## config.mk

```make
export PLATFORM = asap7
export DESIGN_NAME = wb_arbiter_flat
export DESIGN_NICKNAME = d
export VERILOG_FILES = /design/src/rtl/wb_arbiter_if.sv /design/src/rtl/wb_arbiter.sv /design/src/flat_wrapper.sv
export SDC_FILE = /design/constraint.sdc
export NUM_CORES = 1
export LEC_CHECK = 0
export ABC_AREA = 1
export BUFFER_PORTS_ARGS = -buffer_cell BUFx2_ASAP7_75t_R
export CAP_MARGIN = 20
export CELL_PAD_IN_SITES_DETAIL_PLACEMENT = 1
export CELL_PAD_IN_SITES_GLOBAL_PLACEMENT = 1
export CORE_UTILIZATION = 52
export CORNER = TC
export DETAILED_ROUTE_END_ITERATION = 12
export PLACE_DENSITY_LB_ADDON = 0.25
export RECOVER_POWER = 50
export SYNTH_ARGS = -nofsm -noshare
export SYNTH_HDL_FRONTEND = slang
export SYNTH_SLANG_ARGS = --single-unit
```

## constraint.sdc

```tcl
# times in ps, capacitances in fF
create_clock -name clk -period 770 [get_ports clk]
set_input_delay 38.5 -clock clk [delete_from_list [all_inputs] [get_ports clk]]
set_output_delay 38.5 -clock clk [all_outputs]
set_load 1 [all_outputs]
```

## src/rtl/wb_arbiter_if.sv

```systemverilog
// wb_arbiter_if: bundles the result sources, scoreboard queries and the
// register-file write port of the writeback arbiter.
//   slave  modport : the arbiter side (consumes results, drives the write port)
//   master modport : the surrounding pipeline / testbench side
// Signals:
//   alu_valid/alu_rd/alu_data          single-cycle result, no backpressure
//   lsu_valid/lsu_ready/lsu_rd/lsu_data long-latency result, valid/ready
//   issue_valid/issue_rd/issue_stall    destination reservation at issue
//   query_addr1/2, pending1/2           operand pending lookups
//   wb_we/wb_addr/wb_data               register-file write port (registered)
//   fifo_count                          long-latency FIFO occupancy
interface wb_arbiter_if #(
  parameter int XLEN  = 32,
  parameter int DEPTH = 4
);
  localparam int CW = $clog2(DEPTH) + 1;

  logic            alu_valid;
  logic [4:0]      alu_rd;
  logic [XLEN-1:0] alu_data;
  logic            lsu_valid;
  logic            lsu_ready;
  logic [4:0]      lsu_rd;
  logic [XLEN-1:0] lsu_data;
  logic            issue_valid;
  logic [4:0]      issue_rd;
  logic            issue_stall;
  logic [4:0]      query_addr1;
  logic [4:0]      query_addr2;
  logic            pending1;
  logic            pending2;
  logic            wb_we;
  logic [4:0]      wb_addr;
  logic [XLEN-1:0] wb_data;
  logic [CW-1:0]   fifo_count;

  modport slave (
    input  alu_valid, alu_rd, alu_data,
    input  lsu_valid, lsu_rd, lsu_data,
    input  issue_valid, issue_rd, query_addr1, query_addr2,
    output lsu_ready, issue_stall, pending1, pending2,
    output wb_we, wb_addr, wb_data, fifo_count
  );

  modport master (
    output alu_valid, alu_rd, alu_data,
    output lsu_valid, lsu_rd, lsu_data,
    output issue_valid, issue_rd, query_addr1, query_addr2,
    input  lsu_ready, issue_stall, pending1, pending2,
    input  wb_we, wb_addr, wb_data, fifo_count
  );
endinterface

```

## src/rtl/wb_arbiter.sv

```systemverilog
// wb_arbiter: writeback stage in front of the integer register file.
// Merges single-cycle ALU results (highest priority, no backpressure) with
// long-latency results buffered in a DEPTH-entry FIFO, and keeps a 32-bit
// pending-destination scoreboard for the issue stage.
// Ports:
//   clk  - clock, rising edge
//   rst  - asynchronous active-high reset
//   bus  - wb_arbiter_if.slave (result sources, scoreboard, write port)
module wb_arbiter #(
  parameter int XLEN  = 32,
  parameter int DEPTH = 4
) (
  input  logic         clk,
  input  logic         rst,
  wb_arbiter_if.slave  bus
);
  localparam int AW = $clog2(DEPTH);
  localparam int CW = AW + 1;

  logic [4:0]      fifo_rd_q   [DEPTH];
  logic [XLEN-1:0] fifo_data_q [DEPTH];
  logic [AW-1:0]   wr_ptr_q, rd_ptr_q;
  logic [CW-1:0]   count_q, count_d;
  logic [31:0]     pend_q, pend_d;
  logic            wb_we_q, wb_we_d;
  logic [4:0]      wb_addr_q, wb_addr_d;
  logic [XLEN-1:0] wb_data_q, wb_data_d;

  logic lsu_ready;
  logic issue_stall;
  logic alu_wr;
  logic push;
  logic pop;
  logic issue_set;

  // Ready depends only on the registered count, so a pop in the same cycle
  // does not open a slot until the following cycle.
  assign lsu_ready   = (count_q < CW'(DEPTH));
  assign alu_wr      = bus.alu_valid && (bus.alu_rd != 5'd0);
  // A handshake with rd==0 is accepted but dropped: nothing to write back.
  assign push        = bus.lsu_valid && lsu_ready && (bus.lsu_rd != 5'd0);
  assign pop         = !alu_wr && (count_q != '0);
  assign issue_stall = bus.issue_valid && pend_q[bus.issue_rd];
  assign issue_set   = bus.issue_valid && !issue_stall && (bus.issue_rd != 5'd0);

  assign bus.lsu_ready   = lsu_ready;
  assign bus.issue_stall = issue_stall;
  assign bus.pending1    = pend_q[bus.query_addr1];
  assign bus.pending2    = pend_q[bus.query_addr2];
  assign bus.wb_we       = wb_we_q;
  assign bus.wb_addr     = wb_addr_q;
  assign bus.wb_data     = wb_data_q;
  assign bus.fifo_count  = count_q;

  always_comb begin
    wb_we_d   = 1'b0;
    wb_addr_d = wb_addr_q;
    wb_data_d = wb_data_q;
    if (alu_wr) begin
      wb_we_d   = 1'b1;
      wb_addr_d = bus.alu_rd;
      wb_data_d = bus.alu_data;
    end else if (pop) begin
      wb_we_d   = 1'b1;
      wb_addr_d = fifo_rd_q[rd_ptr_q];
      wb_data_d = fifo_data_q[rd_ptr_q];
    end
  end

  // Set and clear never target the same bit (issue to a pending register
  // stalls), so their order here is irrelevant for correctness.
  always_comb begin
    pend_d = pend_q;
    if (pop) begin
      pend_d[fifo_rd_q[rd_ptr_q]] = 1'b0;
    end
    if (issue_set) begin
      pend_d[bus.issue_rd] = 1'b1;
    end
    pend_d[0] = 1'b0;
  end

  always_comb begin
    count_d = count_q;
    case ({push, pop})
      2'b10:   count_d = count_q + CW'(1);
      2'b01:   count_d = count_q - CW'(1);
      default: count_d = count_q;
    endcase
  end

  // Stage boundary: control state, scoreboard and write port register here.
  always_ff @(posedge clk or posedge rst) begin
    if (rst) begin
      wr_ptr_q  <= '0;
      rd_ptr_q  <= '0;
      count_q   <= '0;
      pend_q    <= '0;
      wb_we_q   <= 1'b0;
      wb_addr_q <= '0;
      wb_data_q <= '0;
    end else begin
      if (push) begin
        wr_ptr_q <= wr_ptr_q + AW'(1);
      end
      if (pop) begin
        rd_ptr_q <= rd_ptr_q + AW'(1);
      end
      count_q   <= count_d;
      pend_q    <= pend_d;
      wb_we_q   <= wb_we_d;
      wb_addr_q <= wb_addr_d;
      wb_data_q <= wb_data_d;
    end
  end

  // FIFO storage carries data only; validity is tracked by the pointers.
  always_ff @(posedge clk) begin
    if (push) begin
      fifo_rd_q[wr_ptr_q]   <= bus.lsu_rd;
      fifo_data_q[wr_ptr_q] <= bus.lsu_data;
    end
  end
endmodule

```

## src/flat_wrapper.sv

```systemverilog
// flat-port wrapper written by rule: the top's interface ports become plain ports
module wb_arbiter_flat 
#(
  parameter int XLEN  = 32,
  parameter int DEPTH = 4
)
  (clk, rst, bus_alu_valid, bus_alu_rd, bus_alu_data, bus_lsu_valid, bus_lsu_rd, bus_lsu_data, bus_issue_valid, bus_issue_rd, bus_query_addr1, bus_query_addr2, bus_lsu_ready, bus_issue_stall, bus_pending1, bus_pending2, bus_wb_we, bus_wb_addr, bus_wb_data, bus_fifo_count);
  wb_arbiter_if #(.XLEN(XLEN), .DEPTH(DEPTH)) bus_i ();
  input  logic clk;
  input  logic rst;
  input wire logic [$bits(bus_i.alu_valid)-1:0] bus_alu_valid;
  input wire logic [$bits(bus_i.alu_rd)-1:0] bus_alu_rd;
  input wire logic [$bits(bus_i.alu_data)-1:0] bus_alu_data;
  input wire logic [$bits(bus_i.lsu_valid)-1:0] bus_lsu_valid;
  input wire logic [$bits(bus_i.lsu_rd)-1:0] bus_lsu_rd;
  input wire logic [$bits(bus_i.lsu_data)-1:0] bus_lsu_data;
  input wire logic [$bits(bus_i.issue_valid)-1:0] bus_issue_valid;
  input wire logic [$bits(bus_i.issue_rd)-1:0] bus_issue_rd;
  input wire logic [$bits(bus_i.query_addr1)-1:0] bus_query_addr1;
  input wire logic [$bits(bus_i.query_addr2)-1:0] bus_query_addr2;
  output wire logic [$bits(bus_i.lsu_ready)-1:0] bus_lsu_ready;
  output wire logic [$bits(bus_i.issue_stall)-1:0] bus_issue_stall;
  output wire logic [$bits(bus_i.pending1)-1:0] bus_pending1;
  output wire logic [$bits(bus_i.pending2)-1:0] bus_pending2;
  output wire logic [$bits(bus_i.wb_we)-1:0] bus_wb_we;
  output wire logic [$bits(bus_i.wb_addr)-1:0] bus_wb_addr;
  output wire logic [$bits(bus_i.wb_data)-1:0] bus_wb_data;
  output wire logic [$bits(bus_i.fifo_count)-1:0] bus_fifo_count;
  assign bus_i.alu_valid = bus_alu_valid;
  assign bus_i.alu_rd = bus_alu_rd;
  assign bus_i.alu_data = bus_alu_data;
  assign bus_i.lsu_valid = bus_lsu_valid;
  assign bus_i.lsu_rd = bus_lsu_rd;
  assign bus_i.lsu_data = bus_lsu_data;
  assign bus_i.issue_valid = bus_issue_valid;
  assign bus_i.issue_rd = bus_issue_rd;
  assign bus_i.query_addr1 = bus_query_addr1;
  assign bus_i.query_addr2 = bus_query_addr2;
  assign bus_lsu_ready = bus_i.lsu_ready;
  assign bus_issue_stall = bus_i.issue_stall;
  assign bus_pending1 = bus_i.pending1;
  assign bus_pending2 = bus_i.pending2;
  assign bus_wb_we = bus_i.wb_we;
  assign bus_wb_addr = bus_i.wb_addr;
  assign bus_wb_data = bus_i.wb_data;
  assign bus_fifo_count = bus_i.fifo_count;
  wb_arbiter #(.XLEN(XLEN), .DEPTH(DEPTH)) u_core (.clk(clk), .rst(rst), .bus(bus_i));
endmodule
```

==> results.md, run 1 <==
* Vias at 13.4k
* Fin. max-slew vios at 28
* Dpl cell area at 183 µm²
* Failing checks: slew limit
* Num CTS Buffers at 28
* Vias in the first global route at 13.0k
* Worst rel slew slack at -1.64%
* Number of instances in the placed design at 1575
* RSZ-0062 raised after global routing: no
* CTS tree: built
* Power density cells at 9950 nW/µm²
* Final setup fails at 0
* Io pins at 139
* Iteration count of the initial detailed-routing pass at 4
* Critical Path RT at 845 ps
* Hold WC Path Type: input port to flop
* Initial Util at 53.1%
* Die ar. at 416 µm²
* Critical path class: flop to flop
* Sink Count at 224
* Post-synthesis register bit count at 224
* Fmax at 1910 MHz
* Die H at 20.4 µm
* Dpl hpwl at 2.62 mm
* Clk_skew at 7.38 ps
* WP data arrival at 599 ps
* Post-synth cell types at 36
* Clk buf depth at 3
* Final Cell Area at 207 µm²
* Finished Layout Cells at 1864
* Final hold viol count at 0
* Total congestion overflow at 0
* GRT Util Overall at 12.6%
* Worst skew pair latency at 100 ps
* Post-CTS Resized at 0
* Via density at 7.20
* Clock root cell: BUFx4
* Mapped Cells at 1313
* Final Cycle Share at 68.1%
* Final worst path period need at 525 ps
* Slew @ Worst Pin at 325 ps
* DIE WIDTH at 20.4 µm
* Clock transition at the registers of the reported paths at 16 ps
* Wirelength per Cell at 2.36 µm
* Mean Syn Cell Area at 0.134 µm²
* Area Overhead vs Synth at 17.8%
* DRT iter0 DRCs at 281
* First-pass GRT wire length at 6.79 mm
* Startpoint types: flop
* H-Tree Depth at 1
* Warnings, synthesis at 1
* Status: finished with violations
* Worst Path Max Fanout at 27
* Largest net degree at the start of global routing at 76
* Setup TNS at 0 ps
* NumNets Final at 1802
* Diodes inserted at 0
* Drt drc at 0
* Post-synthesis sequential area ratio at 40.9%
* Filler instances at 2588
* Max Cap Violations at 0
* Core area at 331 µm²
* Number of I/O port buffers at 138
* Peak supply drop at 3.00 mV
* Static Leak at 150 nW
* DRT Wirelength at 4.39 mm
* Mapped cell area at 176 µm²
* CP Capture Type: flop
* Site row count at 67
* Share of cells above drive strength 1 at 34.8%
* Routability cong. at 0.577
* Antenna-violating nets left at 0
Yosys cell counts, drive strengths merged:
cell / number / area share, %
AND2: 10 / 0.50
AND3: 36 / 2.1
AO21: 295 / 16
AO22: 6 / 0.45
AO221: 6 / 0.50
AO32: 5 / 0.33
AOI21: 36 / 2.4
AOI22: 2 / 0.17
BUF: 91 / 6.0
DFFASRHQN: 76 / 16
DFFHQN: 148 / 25
INV: 111 / 2.9
NAND2: 80 / 4.1
NAND3: 5 / 0.53
NOR2: 184 / 9.3
NOR3: 1 / 0.091
OA21: 35 / 2.0
OA22: 1 / 0.083
OAI21: 121 / 8.0
OAI22: 21 / 1.7
OR2: 2 / 0.10
OR3: 35 / 1.7
TIEHI: 1 / 0.025
XOR2: 5 / 0.46
area by class of cell:
| type | count | area, µm² | area share, % |
|---|---|---|---|
| Clock buffer | 47 | 6.53 | 3.16 |
| Clock inverter | 5 | 0.335 | 0.162 |
| Inverter | 111 | 5.07 | 2.45 |
| Multi-Input combinational cell | 886 | 88.0 | 42.5 |
| Sequential cell | 224 | 72.0 | 34.8 |
| Tap cell | 134 | 3.91 | 1.89 |
| Tie cell | 76 | 3.32 | 1.61 |
| Timing Repair Buffer | 381 | 27.8 | 13.4 |
where the power goes:
part	internal [mW]	switching, mW	total [mW]
registers	0.652	0.131	0.783
logic	0.476	0.516	0.993
clock network	0.156	0.127	0.283
total	1.28	0.774	2.06
logic make-up (layout without fill, tap and decap cells):
logic type | Yosys count | after routing | share of synthesized area [%]
compound gates | 528 | 528 | 31.2
xor+xnor | 5 | 5 | 0.456
buf+inv | 202 | 544 | 8.95
flops | 224 | 224 | 40.9
other cells | 1 | 76 | 0.0249
simple gates | 353 | 353 | 18.4
per-layer routing:
metal  global-route usage, %  routed length [µm]  vias up
M7                         0                   0        -
M6                         0                   0        0
M5                      1.83                  98        0
M4                      2.45                 420      100
M3                      27.1                2220      728
M2                      29.6                1650     7471
M1                         -                   -     5126
critical path, cell delays in order, from the launching register on:
cell         delay, ps
DFFASRHQNx1         72
AND3x1              51
AND2x2              55
INVx1              149
BUFx3               81
OAI21x1             22
BUFx2               29
OAI22x1             12
registers in the layout, indices dropped and copies added (netlist names):
| signal | flops |
|---|---|
| u_core.pend_q | 31 |
| u_core.bus.fifo_count | 3 |
| u_core.bus.wb_addr | 5 |
| u_core.fifo_data_q | 128 |
| u_core.wr_ptr_q | 2 |
| u_core.rd_ptr_q | 2 |
| u_core.bus.wb_data | 32 |
| u_core.bus.wb_we | 1 |
| u_core.fifo_rd_q | 20 |
cells in the final DEF (no fill, tap or decap), types with 3 or more instances in the layout:
cell | netlist | routed
BUFx2 | 39 | 388
AO21x1 | 194 | 195
NOR2x1 | 180 | 180
DFFHQNx1 | 148 | 148
OAI21x1 | 121 | 121
INVx1 | 103 | 107
AO21x2 | 101 | 100
NAND2x1 | 77 | 77
DFFASRHQNx1 | 76 | 76
TIEHIx1 | 1 | 76
AOI21x1 | 36 | 36
OA21x2 | 35 | 35
OR3x1 | 35 | 35
AND3x1 | 32 | 32
BUFx8 | 0 | 26
OAI22x1 | 21 | 21
AND2x2 | 10 | 10
AO221x1 | 6 | 6
AO22x1 | 6 | 6
XOR2x2 | 5 | 5
AO32x1 | 5 | 5
BUFx4 | 0 | 5
NAND3x1 | 4 | 4
NOR2x2 | 4 | 4
AND3x4 | 4 | 4
BUFx4f | 2 | 4
BUFx3 | 26 | 4
INVx4 | 4 | 3
NAND2x2 | 3 | 3
final timing paths:
check / from / to / slack (ps) / cells after the start
min in group asynchronous: rst / u_core.bus.wb_data[11] / 19 / 5
min reg2reg: u_core.bus.wb_data[9] / u_core.bus.wb_data[9] / 57 / 1
max reg2reg: u_core.bus.fifo_count[2] / u_core.bus.wb_data[20] / 245 / 7
max: u_core.bus.fifo_count[2] / u_core.bus.wb_data[20] / 245 / 7
min: bus_lsu_data[15] / u_core.fifo_data_q[1][15] / 3 / 4
max in group asynchronous: rst / u_core.wr_ptr_q[1] / 644 / 5
stage by stage:
stage / power (mW) / util, % / hold WS [ps] / worst slack, ps
detailed placement: 1.71 / 55.3 / 56.8 / 306
floorplan: 1.61 / - / 44.8 / 486
global placement: 1.69 / 55.2 / 56.7 / 308
global route: 2.13 / 62.5 / 0.146 / 233
CTS: 2.04 / 62.3 / 0.0775 / 298
finish: 2.06 / 62.5 / 3.48 / 245
what timing repair did:
item                      in CTS  in global routing
hold buffers                 224                 13
setup buffers                  0                  0
hold endpoints to repair     205                 33
Note: power is estimated with default switching activity, not from simulation.
==> run 2, diff against run 1 <==
- CORE_UTILIZATION: 52 -> 43
- clock period: 770 -> 460 ps (I/O delays scaled with it)
==> run 2 against run 1 <==
  * The run now ends clean
  * Via count up 1.8%
  * Register-to-register slack lost 200 ps
  * Clock skew up 1.8 ps
  * Non-clock buffer count increased by 109
  * First-iteration DRC count decreased by 8.9%
  * Setup slack lost 200 ps
  * Sequential share of layout area fell by 1.4 points
  * Fmax is 26% higher
  * Highest routed layer unchanged
==> results.md, run 2 (synthesis results as in run 1) <==
* Most common cell after layout, fill and taps aside: BUFx2
* Static Leak at 160 nW (+6.4%)
* Largest delay contributor family on the critical path: simple AND/OR/NAND/NOR gates
* CP Capture Type: flop
* Final Cycle Share at 90.6% (+22 points)
* Num CTS Buffers at 27 (-3.6%)
* Combinational share of power at 49.3% (+1.1 points)
* Wirelength per Cell at 2.28 µm (-3.3%)
* First-pass GRT wire length at 7.04 mm (+3.8%)
* Leading cell types in the layout, fill and taps excluded: BUFx2 (481), AO21x1 (195), NOR2x1 (180)
* Critical path class: flop to flop
* Drt drc at 0 (unchanged)
* Hold bufs inserted after CTS at 330 (+47%)
* Setup TNS at 0 ps (unchanged)
* Internal at 2.20 mW (+71%)
* Via density at 6.89 (-4.4%)
* Total congestion overflow at 0 (unchanged)
* Die H at 22.2 µm (+9.0%)
* Worst path cell trace: NAND2x1 > AO21x1 > INVx4 > AND3x2 > BUFx6f > NOR2x1 > AO21x1 > BUFx2
* Io pins at 139 (unchanged)
* Startpoint types: flop
* Dpl cell area at 185 µm² (+1.0%)
* Sequential power share at 37.3% (-0.7 points)
* Sw frac at 37.3% (-0.35 points)
* Hold WC Path Type: input port to flop
* H-Tree Depth at 1 (unchanged)
* Worst skew pair latency at 102 ps (+2 ps)
* Status: complete, no violations
* Max stage delay on crit path at 107 ps (-42 ps)
* Fmax at 2400 MHz (+26%)
* Critical Path RT at 553 ps (-291 ps)
* WP data arrival at 510 ps (-89 ps)
* Initial Util at 43.7% (-9.4 points)
* Largest net degree at the start of global routing at 65 (-14%)
* GRT Util Overall at 11.1% (-1.5 points)
* Final Cell Area at 216 µm² (+4.2%)
* Sink Count at 224 (unchanged)
* Clk_skew at 9.20 ps (+1.82 ps)
* Max reg flops at 128 (unchanged)
* Power density cells at 16200 nW/µm² (+63%)
* Final setup fails at 0 (unchanged)
* Clock share of power at 13.4% (-0.3 points)
* DRT Wirelength at 4.52 mm (+3.0%)
* Slew @ Worst Pin at 241 ps (-84.6 ps)
* Iteration count of the initial detailed-routing pass at 4 (unchanged)
* DRT iter0 DRCs at 256 (-8.9%)
* Share of cells above drive strength 1 at 38.7% (+3.9 points)
* Max Cap Violations at 0 (unchanged)
* Area Overhead vs Synth at 22.7%
* Buf/Inv on CP at 3 (unchanged)
* Die ar. at 494 µm² (+19%)
* Clock root cell: BUFx4
* Antenna-violating nets left at 0 (unchanged)
* R2r setup slk at 43 ps (-202 ps)
* Site row count at 74 (+10%)
* Final hold viol count at 0 (unchanged)
* Clock transition at the registers of the reported paths at 17 ps (about the same)
* Diodes inserted at 0 (unchanged)
* Final worst path period need at 417 ps (-108 ps)
* Vias in the first global route at 13.4k (+3.4%)
* Worst Path Max Fanout at 42 (+56%)
* Routability cong. at 0.549 (-4.8%)
* Number of I/O port buffers at 138 (unchanged)
* Setup Buffers After CTS at 0 (unchanged)
* Post-CTS Resized at 0 (unchanged)
* NumNets Final at 1910 (+6.0%)
* Vias at 13.7k (+1.8%)
* Top reg by flops: u_core.fifo_data_q
* Cell repeated most along the worst path: AO21x1
* Net Sw Power at 1.30 mW (+68%)
* Slowest cell on the critical path: AND3x2
* Filler instances at 2979 (+15%)
* CTS tree: built
* Dpl hpwl at 2.86 mm (+9.4%)
* RSZ-0062 raised after global routing: no
* DIE WIDTH at 22.2 µm (+9.0%)
* Peak supply drop at 4.06 mV (+36%)
* Worst rel slew slack at 24.8% (+26 points)
* Fin. max-slew vios at 0 (-100%)
* Core area at 402 µm² (+22%)
* Clk buf depth at 3 (unchanged)
-- run 2: cell count changes in the layout (fill, tap and decap cells not counted), moves of 2 or more --
| cell | previous run | this run |
|---|---|---|
| BUFx8 | 26 | 24 |
| BUFx3 | 4 | 12 |
| BUFx2 | 388 | 481 |
| INVx1 | 107 | 105 |
| BUFx6f | 0 | 5 |
| BUFx4f | 4 | 10 |
| INVx3 | 2 | 0 |
-- run 2: per-stage QoR --
stage	util [%]	setup WS [ps]	hold slack (ps)	instances	total power [mW]
global route	53.6	30.4	0.152	1985	3.63
detailed placement	45.9	104	50.1	1602	2.88
floorplan	-	176	29.3	1388	2.69
finish	53.6	43.4	4.59	1985	3.50
global placement	45.9	110	49.6	1602	2.86
CTS	53.6	75.4	0.380	1982	3.49
-- run 2: power by group through the flow --
stage	Clock (mW)	Combinational, mW	Sequential, mW
finish	0.468	1.73	1.31
floorplan	0	1.40	1.29
CTS	0.473	1.71	1.30
global route	0.494	1.81	1.32
global placement	0	1.54	1.32
detailed placement	0	1.56	1.32
-- run 2: final timing paths --
path	from	end	cells past startpoint
min in group asynchronous	rst	u_core.bus.wb_data[3]	6
worst max register to register	u_core.bus.fifo_count[2]	u_core.fifo_data_q[0][28]	8
worst min register to register	u_core.bus.wb_data[28]	u_core.bus.wb_data[28]	1
max in group asynchronous	rst	u_core.bus.wb_data[6]	7
worst max-delay path	u_core.bus.fifo_count[2]	u_core.fifo_data_q[0][28]	8
worst min-delay path	bus_lsu_rd[4]	u_core.fifo_rd_q[1][4]	5
-- run 2: layout make-up --
cell class | count | area [µm²] | share of cell area (%)
clock buffers | 47 | 6.56 | 3.04
clock inverters | 3 | 0.204 | 0.0946
inverters | 111 | 5.13 | 2.38
multi-input cells | 886 | 87.9 | 40.8
flip-flops and latches | 224 | 72.0 | 33.4
well taps | 148 | 4.32 | 2.00
tie cells | 76 | 3.32 | 1.54
repair buffers | 490 | 36.3 | 16.8
-- run 2: worst reg2reg max path: stages, from the launching register on --
cell	delay [ps]
DFFASRHQNx1	71
NAND2x1	15
AO21x1	46
INVx4	24
AND3x2	108
BUFx6f	86
NOR2x1	17
AO21x1	23
BUFx2	18
-- run 2: routing by layer --
metal  vias up  track usage [%]  wire [µm]
M2        7648             26.6       1850
M1        5341                -          -
M4         133             1.80        306
M5           0             1.85        112
M7           -                0          0
M3         549             23.6       2250
M6           0                0          0
==> run 3, diff against run 2 <==
- ABC_AREA: 1 -> default
- BUFFER_PORTS_ARGS: -buffer_cell BUFx2_ASAP7_75t_R -> -buffer_cell BUFx4_ASAP7_75t_R
- CORE_UTILIZATION: 43 -> 42
==> run 3 against run 2 <==
  * Synthesized area down 5.8%
  * Routed wire length is 3.6% lower
  * Via count decreased by 0.56%
  * Critical path type is now flop to output port
  * Largest cell class unchanged
==> results.md, run 3 <==
* Share of cells above drive strength 1 at 39.7% (+0.99 points)
* Post-synthesis sequential area ratio at 43.4% (+2.5 points)
* Mapped cell area at 166 µm² (-5.8%)
* RSZ-0062 raised after global routing: no
* Fin. max-slew vios at 0 (unchanged)
* Number of I/O port buffers at 138 (unchanged)
* H-Tree Depth at 1 (unchanged)
* CP Capture Type: output port
* Post-synthesis register bit count at 224 (unchanged)
* Final worst path period need at 418 ps (+1.52 ps)
* Top reg by flops: u_core.fifo_data_q
* Largest delay contributor family on the critical path: simple AND/OR/NAND/NOR gates
* Routed M4 length at 350 µm (+14%)
* Cell repeated most along the worst path: OA211x2
* Die ar. at 478 µm² (-3.2%)
* GRT Util Overall at 10.8% (-0.27 points)
* Final hold viol count at 0 (unchanged)
* Total congestion overflow at 0 (unchanged)
* Filler instances at 2873 (-3.6%)
* NumNets Final at 1886 (-1.3%)
* Vias at 13.6k (-0.56%)
* First-pass GRT wire length at 6.81 mm (-3.3%)
* Largest net degree at the start of global routing at 85 (+31%)
* Static Leak at 162 nW (+1.4%)
* Die H at 21.9 µm (-1.6%)
* Tot Pwr at 3.50 mW (about the same)
* Top-area cell type share of the netlist area at 26.1% (+1.5 points)
* Initial Util at 42.4% (-1.3 points)
* Max stage delay on crit path at 76 ps (-31 ps)
* Leading cell types in the layout, fill and taps excluded: BUFx2 (336), AO21x1 (213), NOR2x1 (160)
* Clk buf depth at 3 (unchanged)
* Max Cap Violations at 0 (unchanged)
* DRT iter0 DRCs at 328 (+28%)
* Wirelength per Cell at 2.22 µm (-2.4%)
* Antenna-violating nets left at 0 (unchanged)
* Ys async rst share at 33.9% (unchanged)
* Worst skew pair latency at 102 ps (about the same)
* Slowest cell on the critical path: DFFASRHQNx1
* Dpl hpwl at 2.58 mm (-9.8%)
* Synth area leaders: DFFHQNx1 (26%), DFFASRHQNx1 (17%), AO21x1 (11%), OA211x2 (11%), NOR2x1 (8.4%)
* Power density cells at 16400 nW/µm² (+1.3%)
* Site row count at 73 (-1.4%)
* Clock transition at the registers of the reported paths at 16 ps (about the same)
* Worst rel slew slack at 13.2% (-12 points)
* Startpoint types: flop
* Worst Path Max Fanout at 6 (-86%)
* Peak supply drop at 5.11 mV (+26%)
* Slew @ Worst Pin at 278 ps (+37.0 ps)
* Area Overhead vs Synth at 28.4%
* Setup Buffers After CTS at 0 (unchanged)
* Iteration count of the initial detailed-routing pass at 4 (unchanged)
* Drt drc at 0 (unchanged)
* Worst path cell trace: NAND2x1 > OA211x2 > OA211x2 > OR4x1 > NOR2x1 > AOI21x1 > BUFx4
* Mapped Cells at 1304 (-0.69%)
* Final Cycle Share at 90.9% (+0.33 points)
* Diodes inserted at 0 (unchanged)
* Critical path class: flop to output port
* Hold bufs inserted after CTS at 319 (-3.3%)
* Io pins at 139 (unchanged)
* Count leader, synth: AO21x1
* Max reg flops at 128 (unchanged)
* WP data arrival at 395 ps (-115 ps)
* Most common cell after layout, fill and taps aside: BUFx2
* Buf/Inv on CP at 1 (-2)
* Clock root cell: BUFx4
* Setup TNS at 0 ps (unchanged)
* Warnings, synthesis at 1 (unchanged)
* M2 Routed Length at 1.71 mm (-7.7%)
* Wire length on M3 at 2.18 mm (-3.1%)
* DRT Wirelength at 4.36 mm (-3.6%)
* Clk_skew at 7.74 ps (-1.45 ps)
* Post-CTS Resized at 0 (unchanged)
* Vias in the first global route at 13.1k (-2.3%)
* Post-synth cell types at 26 (-28%)
* Layout Utilization at 54.5% (+0.86 points)
* Hold WC Path Type: input port to flop
* Num CTS Buffers at 28 (+3.7%)
* Status: complete, no violations
* Sink Count at 224 (unchanged)
* CTS tree: built
* Final setup fails at 0 (unchanged)
* Via density at 6.94 (+0.71%)
* Core area at 391 µm² (-2.9%)
* Mean Syn Cell Area at 0.127 µm² (-5.1%)
* Fmax at 2390 MHz (-0.36%)
* Routability cong. at 0.564 (+2.7%)
* DIE WIDTH at 21.9 µm (-1.6%)
* Area leader, netlist: DFFHQNx1
* Critical Path RT at 437 ps (-116 ps)
* Main synth FF type: DFFHQNx1
* Synth cell count leaders: AO21x1 (213), NOR2x1 (160), OA211x2 (156)
## run 3: path summary, 6_finish.rpt
check	startpoint	endpoint	slack, ps	depth (start not counted)
worst max-delay path	u_core.pend_q[3]	bus_issue_stall	42	7
worst min-delay path	bus_lsu_data[5]	u_core.fifo_data_q[3][5]	5	5
worst max register to register	u_core.rd_ptr_q[1]	u_core.bus.wb_data[14]	66	6
worst min register to register	u_core.pend_q[29]	u_core.pend_q[29]	69	2
max in group asynchronous	rst	u_core.bus.wb_data[5]	330	6
min in group asynchronous	rst	u_core.bus.wb_data[24]	29	6
## run 3: per-stage QoR
step	setup slack, ps	instance area [µm²]	cells	hold slack [ps]
after floorplan	156	169	1379	30.9
after global placement	112	182	1585	55.3
after detailed placement	105	182	1585	55.5
after CTS	39.1	213	1956	0.268
after global routing	29.8	213	1960	0.403
final	41.8	213	1960	5.10
## run 3: cell type report
class	instances	area (µm²)	area share, %
multi-input combinational	831	79.3	37.3
sequential	224	72.0	33.8
timing repair buffer	478	39.4	18.5
clock buffer	51	7.70	3.62
inverter	153	6.69	3.15
tap	146	4.26	2.00
tie	76	3.32	1.56
clock inverter	1	0.0437	0.0206
## run 3: kinds of logic after synthesis
logic type | count (synthesis) | share of synthesized area, %
AOI/OAI and AO/OA | 412 | 25.2
and+or+nand+nor | 412 | 22.0
buffers and inverters | 248 | 8.65
other | 1 | 0.0264
DFF | 224 | 43.4
xor gates and xnor gates | 7 | 0.678
## run 3: where the power goes
part | switching (mW) | leakage [nW] | total [mW] | internal, mW
Sequential | 0.227 | 47.7 | 1.32 | 1.09
Combinational | 0.722 | 104 | 1.66 | 0.935
Clock | 0.211 | 10.2 | 0.522 | 0.310
## run 3: worst register-to-register path, stage by stage (launching register included)
cell and delay (ps):
DFFASRHQNx1 88, BUFx6f 45, OA211x2 143, OR3x1 30
OA211x2 37, AO21x1 25, BUFx2 21
## run 3: per-layer routing
layer | vias to the layer above | GRT usage (%) | part of all wire (%)
M5 | 0 | 2.02 | 2.7
M6 | 0 | 0 | 0
M1 | 5303 | - | -
M4 | 125 | 2.45 | 8.0
M2 | 7489 | 25.2 | 39
M3 | 677 | 22.9 | 50
M7 | - | 0 | 0
